File: src/rtl/mem_arbiter.sv
// Two-port cacheline arbiter. An instruction port (read only) and a data port
// (read/write) share one downstream memory port. When both sides are pending,
// grants alternate between them. Each grant latches its request, so the
// downstream port sees stable values until mem_resp arrives.
module mem_arbiter #(
    parameter int LINE_W = 256,
    parameter int ADDR_W = 32
) (
    input  logic              clk,
    input  logic              rst,
    input  logic              i_read,
    input  logic [ADDR_W-1:0] i_addr,
    output logic [LINE_W-1:0] i_rdata,
    output logic              i_resp,
    input  logic              d_read,
    input  logic              d_write,
    input  logic [ADDR_W-1:0] d_addr,
    input  logic [LINE_W-1:0] d_wdata,
    output logic [LINE_W-1:0] d_rdata,
    output logic              d_resp,
    output logic              mem_read,
    output logic              mem_write,
    output logic [ADDR_W-1:0] mem_addr,
    output logic [LINE_W-1:0] mem_wdata,
    input  logic [LINE_W-1:0] mem_rdata,
    input  logic              mem_resp,
    output logic              arb_busy
);

    typedef enum logic [1:0] {IDLE, SERVE_I, SERVE_D} state_t;

    // Request captured at grant time; the downstream port is driven only from this.
    typedef struct packed {
        logic              write;
        logic [ADDR_W-1:0] addr;
        logic [LINE_W-1:0] wdata;
    } req_t;

    state_t state_q, state_d;
    logic   last_d_q, last_d_d;   // 1: D side got the most recent grant
    req_t   req_q, req_d;
    logic   d_pend;

    assign d_pend = d_read | d_write;

    // Next-state, round-robin grant and request capture
    always_comb begin
        state_d  = state_q;
        last_d_d = last_d_q;
        req_d    = req_q;
        case (state_q)
            IDLE: begin
                if (d_pend && (!i_read || !last_d_q)) begin
                    state_d     = SERVE_D;
                    last_d_d    = 1'b1;
                    // read+write together counts as a write
                    req_d.write = d_write;
                    req_d.addr  = d_addr;
                    req_d.wdata = d_write ? d_wdata : '0;
                end else if (i_read) begin
                    state_d     = SERVE_I;
                    last_d_d    = 1'b0;
                    req_d.write = 1'b0;
                    req_d.addr  = i_addr;
                    req_d.wdata = '0;
                end
            end
            SERVE_I, SERVE_D: begin
                // Completion only; requester inputs are ignored until back in IDLE
                if (mem_resp) state_d = IDLE;
            end
            default: state_d = IDLE;
        endcase
    end

    // State, fairness bit and latched request; async reset abandons any transaction
    always_ff @(posedge clk or posedge rst) begin
        if (rst) begin
            state_q  <= IDLE;
            last_d_q <= 1'b0;
            req_q    <= '0;
        end else begin
            state_q  <= state_d;
            last_d_q <= last_d_d;
            req_q    <= req_d;
        end
    end

    // Downstream strobes and data come only from flops, so reset clears them at once
    always_comb begin
        arb_busy  = (state_q != IDLE);
        mem_read  = arb_busy && !req_q.write;
        mem_write = (state_q == SERVE_D) && req_q.write;
        mem_addr  = arb_busy ? req_q.addr  : '0;
        mem_wdata = arb_busy ? req_q.wdata : '0;
    end

    // Completion pulses go to the side being served; read data is zero outside the pulse
    always_comb begin
        i_resp  = (state_q == SERVE_I) && mem_resp;
        d_resp  = (state_q == SERVE_D) && mem_resp;
        i_rdata = i_resp ? mem_rdata : '0;
        d_rdata = d_resp ? mem_rdata : '0;
    end

endmodule
File: config.mk
export PLATFORM = asap7
export DESIGN_NAME = mem_arbiter
export DESIGN_NICKNAME = d
export VERILOG_FILES = /design/src/rtl/mem_arbiter.sv
export SDC_FILE = /design/constraint.sdc
export NUM_CORES = 1
export LEC_CHECK = 0
export BUFFER_PORTS_ARGS = -buffer_cell BUFx2_ASAP7_75t_R
export CAP_MARGIN = 20
export CORE_AREA = 1 1 46.8 47
export CORNER = BC
export CTS_BUF_LIST = BUFx8_ASAP7_75t_R
export DETAILED_ROUTE_END_ITERATION = 6
export DIE_AREA = 0 0 47.8 48
export HOLD_SLACK_MARGIN = 10.0
export PLACE_DENSITY = 0.33
export SYNTH_ARGS = -nofsm -noshare
export SYNTH_HDL_FRONTEND = slang
export SYNTH_SLANG_ARGS = --single-unit
File: constraint.sdc
# times in ps, capacitances in fF
create_clock -name clk -period 1050 [get_ports clk]
set_input_delay 52.5 -clock clk [delete_from_list [all_inputs] [get_ports clk]]
set_output_delay 52.5 -clock clk [all_outputs]
set_load 1 [all_outputs]
Word-level counts from Yosys, hierarchy flattened
Index checks and enable logic that the tools add are counted.
{ "totals": {"register_bits": 292, "inputBits": 582, "out_inout_bits": 805, "elab_cells": 38} }
{ "classes": {"eq_ne": 4, "mux": 13, "n_bitwise": 1, "reduce_logical": 15} }
{ "op_table": {"columns": ["operator", "count"], "rows": [
  ["256-bit two-way mux", 4],
  ["289-bit two-way mux", 2],
  ["32-bit two-way mux", 1],
  ["2-bit two-way mux", 3],
  ["1-bit logical AND", 5],
  ["2-bit one-hot mux with 2 select lines", 1],
  ["2-bit AND reduction", 2],
  ["2-bit nonzero test", 2],
  ["1-bit zero test", 3],
  ["3-bit inequality test (second input constant)", 1],
  ["2-bit by 1-bit equality test with 1-bit output (second input constant)", 1],
  ["2-bit equality test (second input constant)", 1],
  ["2-bit zero test", 1],
  ["1-bit two-way mux", 2],
  ["2-bit inequality test (second input constant)", 1],
  ["2-bit OR reduction", 1],
  ["1-bit logical OR", 1],
  ["1-bit bitwise OR", 1]
]} }

Depth between registers and ports, before layout
{ "depth": {"depth_word": 5, "depth_mapped": 7, "mapped_depth_nobuf": 4} }

Least setup slack after synthesis
OpenSTA, ideal clock, no wires.
{ "synth_path": {"path_kind": "register -> output", "start": "register state_q[1]", "end": "output port mem_wdata[100]", "arrival_ps": 160.1, "required_time_ps": 997.5, "slack_ps": 837.4, "stages_incl_launch_ff": 6, "n_path_buf": 2, "cell_sequence": "DFFASRHQNx1 -> AND2x4 -> INVx1 -> BUFx2 -> BUFx2 -> AND2x2"} }
{ "synth_between": {"elab_chain_len": 2} }
{ "synth_lines": {"columns": ["element", "line", "source"], "rows": [
  ["start: declaration", "39", "state_t state_q, state_d;"],
  ["start signal: assignment", "83", "state_q <= state_d;"],
  ["2-bit nonzero test", "91", "arb_busy = (state_q != IDLE);"],
  ["256-bit two-way mux", "95", "mem_wdata = arb_busy ? req_q.wdata : '0;"],
  ["end: declaration", "24", "output logic [LINE_W-1:0] mem_wdata,"]
]} }
No other way between the ends.

Worst setup path in the final report
{ "layout_path": {"start": "register state_q[0]", "end": "output port i_rdata[242]"} }
{ "layout_between": {"elab_chain_len": 3} }
{ "layout_lines": {"columns": ["element", "line", "source"], "rows": [
  ["2-bit by 1-bit equality test with 1-bit output", "100", "i_resp = (state_q == SERVE_I) && mem_resp;"],
  ["1-bit logical AND", "100", null],
  ["256-bit two-way mux", "102", "i_rdata = i_resp ? mem_rdata : '0;"],
  ["end: declaration", "13", "output logic [LINE_W-1:0] i_rdata,"]
]} }
No other way between the ends.

==> results.md <==
- RSZ-0062 raised after global routing: no
- Die W: 47.8 um
- Rows: 170
- FF-to-FF End: req_q[94]
- Critical path depth: 6
- Netlist cell types: 20
- CP bufs+invs: 4
- Logic pwr share: 0.621
- Syn Area/Cell: 0.134 um^2
- Post-DP HPWL: 18.2 mm
- Antenna Nets Post-Route: 0
- Port bufs: 1386
- Gr ovfl total: 0
- Worst setup path end: i_rdata[242]
- Startpoint types: register
- Switching Fraction: 0.381
- Vias per cell: 6.16
- P_leak: 247 nW
- Crit path capture type: output port
- Maximum vdd drop: ~2300 uV
- Post-Route WL: 21.1 mm
- # IOs: 1387
- FF-to-FF path depth: 6
- DRT iter0 DRCs: 457
- Worst-path cell chain: INVx1 > AND3x4 > BUFx3 > BUFx6f > AND2x2 > BUFx2
- Internal: 1.67 mW
- CTS tree: done
- Least-Margin Pin Slew: around 330 ps
- WL/cell: 4.49 um
- Fill count: 9985
- Placed insts: between 3000 and 4000
- CP Class: register to output port
- P per Cell Area: 6180 nW/um^2
- FMAX: ~1900 MHz
- Clock Skew: 5.78 ps
- Critical Path Source: state_q[0]
- Initial core utilization: 0.122
- Setup Buffers After CTS: 0
- Crit-path max cell delay: around 83 ps
- PostCTS Resize Cnt: 0
- Clk slew on worst S/H paths: 12 ps
- Skew-Pair Late Insertion Delay: 70 ps
- Seq/Total Area, Yosys: 0.431
- Critical path fanouts, max: approximately 110
- Slew HR: -0.0226
- Largest net degree at the start of global routing: 148
- Clock H-tree levels: 2
- Final net count: roughly 4800
- Cts bufs inserted: 42
- Clk root buf: BUFx8
- Outcome: finished, violations left
- Residual DRC: 0
- Required time worst endpoint: 998 ps
- Hold_ws: 18.6 ps
- Period utilization: 0.514
- Yosys warnings: 1
- Share of layout cells above drive strength 1: 0.761
- Flop pwr share: 0.238
- Failing checks: max-slew violations
- Clock sink count: 292
- Clk buf depth: 3
- Pre-Repair DR Iteration Count: 5
- Core area: 2100 um^2
- Via count: 28900
- First-pass GRT wire length: about 26 mm
- Max-Cap Viols: 0
- Crit-path leading delay family: buffers and inverters
- Hold WC Path Type: input port to async pin
- Reg2Reg Setup Slack: between 500 and 600 ps
- Worst r2r src: state_q[1]
- Setup TNS: 0 ps
- Hold_buf cts: 737
- Placer Congestion: 0.686
- Vias in the first global route: 26900
- Die area: 2290 um^2
- GRT Resource Usage Total: 0.106
- Worst path slowest cell: BUFx3
- Seq cells post-synth: 292
- Cell Count, Final, Fillers Out: around 4700
- Synthesis-to-finish area growth: 69.9%
- Final Hold Fails: 0
- Mapped cell area: approximately 260 um^2
- Min Tclk post-route: 540 ps
- Die height: 48 um
- Final setup vio count: 0
- Antenna cells: 0
- Power Total: 2.69 mW
- Arr. time, crit path: between 400 and 500 ps
- Clock power share: 0.141
- Net switching power: 1.03 mW
- Mapped Cells: roughly 1900
- Max-slew violations: 15
-- area by class of cell --
cell class	instances	area (um^2)	share of cell area
Clock buffer	45	7.87	0.0181
Clock inverter	25	1.53	0.00351
Inverter	263	11.6	0.0265
Multi-Input combinational cell	1199	121	0.277
Sequential cell	292	111	0.254
Tap cell	426	12.4	0.0285
Tie cell	292	12.8	0.0293
Timing Repair Buffer	2147	158	0.363
-- through the flow --
stage / area [um^2] / worst slack (ps) / utilization
floorplan: 269 / 440 / -
global placement: 372 / 647 / 0.177
detailed placement: 372 / 622 / 0.177
CTS: 435 / 538 / 0.207
global route: 436 / 494 / 0.208
finish: 436 / 510 / 0.208
-- cells by family (layout without fill, tap and decap cells) --
family                 Yosys count  count (layout)  synth area share
AOI/OAI and AO/OA              360             360             0.184
buffers and inverters          427            2480            0.0985
DFF                            292             292             0.431
other                            1             292          0.000170
and+or+nand+nor                839             839             0.286
-- power groups by stage --
stage	clock network [mW]	logic (mW)	registers, mW
final	0.380	1.67	0.642
after global routing	0.407	1.76	0.648
after CTS	0.391	1.67	0.641
after detailed placement	0	1.49	0.646
after global placement	0	1.49	0.647
after floorplan	0	0.989	0.648
-- worst min-delay path: stages --
cell and delay [ps]:
BUFx2 10, BUFx2 13, INVx3 39
-- per-layer routing --
metal / part of all wire / wire length [um] / global-route usage
M7: 0 / 0 / 0
M6: 0.0076 / 159 / 0.00749
M5: 0.14 / 2870 / 0.0836
M4: 0.19 / 3990 / 0.105
M3: 0.34 / 7160 / 0.155
M2: 0.33 / 6880 / 0.190
-- state kept, by name, indices dropped and copies added, names as in the netlist --
| signal | cells |
|---|---|
| last_d_q | 1 |
| req_q | 289 |
| state_q | 2 |
-- layout by cell type, fill, tap and decap left out, drive strengths merged --
cell	count
AND2	770
AND3	3
AO21	33
AO22	256
AO32	1
BUF	2192
CKINVDC	1
DFFASRHQN	292
INV	287
NAND2	33
NOR2	32
OA21	33
OA211	34
OAI21	2
OAI22	1
OR2	1
TIEHI	292
-- cell usage after synthesis --
| cell type | n | area (um^2) |
|---|---|---|
| NOR2x1 | 32 | 2.80 |
| AND2x2 | 769 | 67.3 |
| DFFASRHQNx1 | 292 | 111 |
| AO22x2 | 201 | 29.3 |
| OA211x2 | 34 | 3.97 |
| AO32x1 | 1 | 0.117 |
| OA21x2 | 33 | 3.37 |
| AO21x1 | 33 | 2.89 |
| BUFx6f | 23 | 3.35 |
| BUFx3 | 10 | 0.875 |
| INVx1 | 263 | 11.5 |
| OAI22x1 | 1 | 0.146 |
| OR2x2 | 1 | 0.0875 |
| TIEHIx1 | 1 | 0.0437 |
| AND2x4 | 1 | 0.146 |
| OAI21x1 | 2 | 0.233 |
| BUFx2 | 131 | 9.55 |
| AO22x1 | 55 | 7.22 |
| NAND2x1 | 33 | 2.89 |
| AND3x1 | 3 | 0.262 |
-- worst min path at each step --
| stage | depth (start not counted) | to | slack (ps) | start |
|---|---|---|---|---|
| 4_1_cts | 4 | req_q[117] | 10 | d_wdata[117] |
| 2_1_floorplan | 2 | req_q[0] | 47 | req_q[0] |
| 3_3_place_gp | 2 | req_q[161] | 48 | req_q[161] |
| 3_5_place_dp | 2 | req_q[213] | 48 | req_q[213] |
| 6_report | 3 | req_q[185] | 19 | rst |
| 5_1_grt | 4 | req_q[142] | 11 | d_wdata[142] |
(Power assumes the default switching activity.)
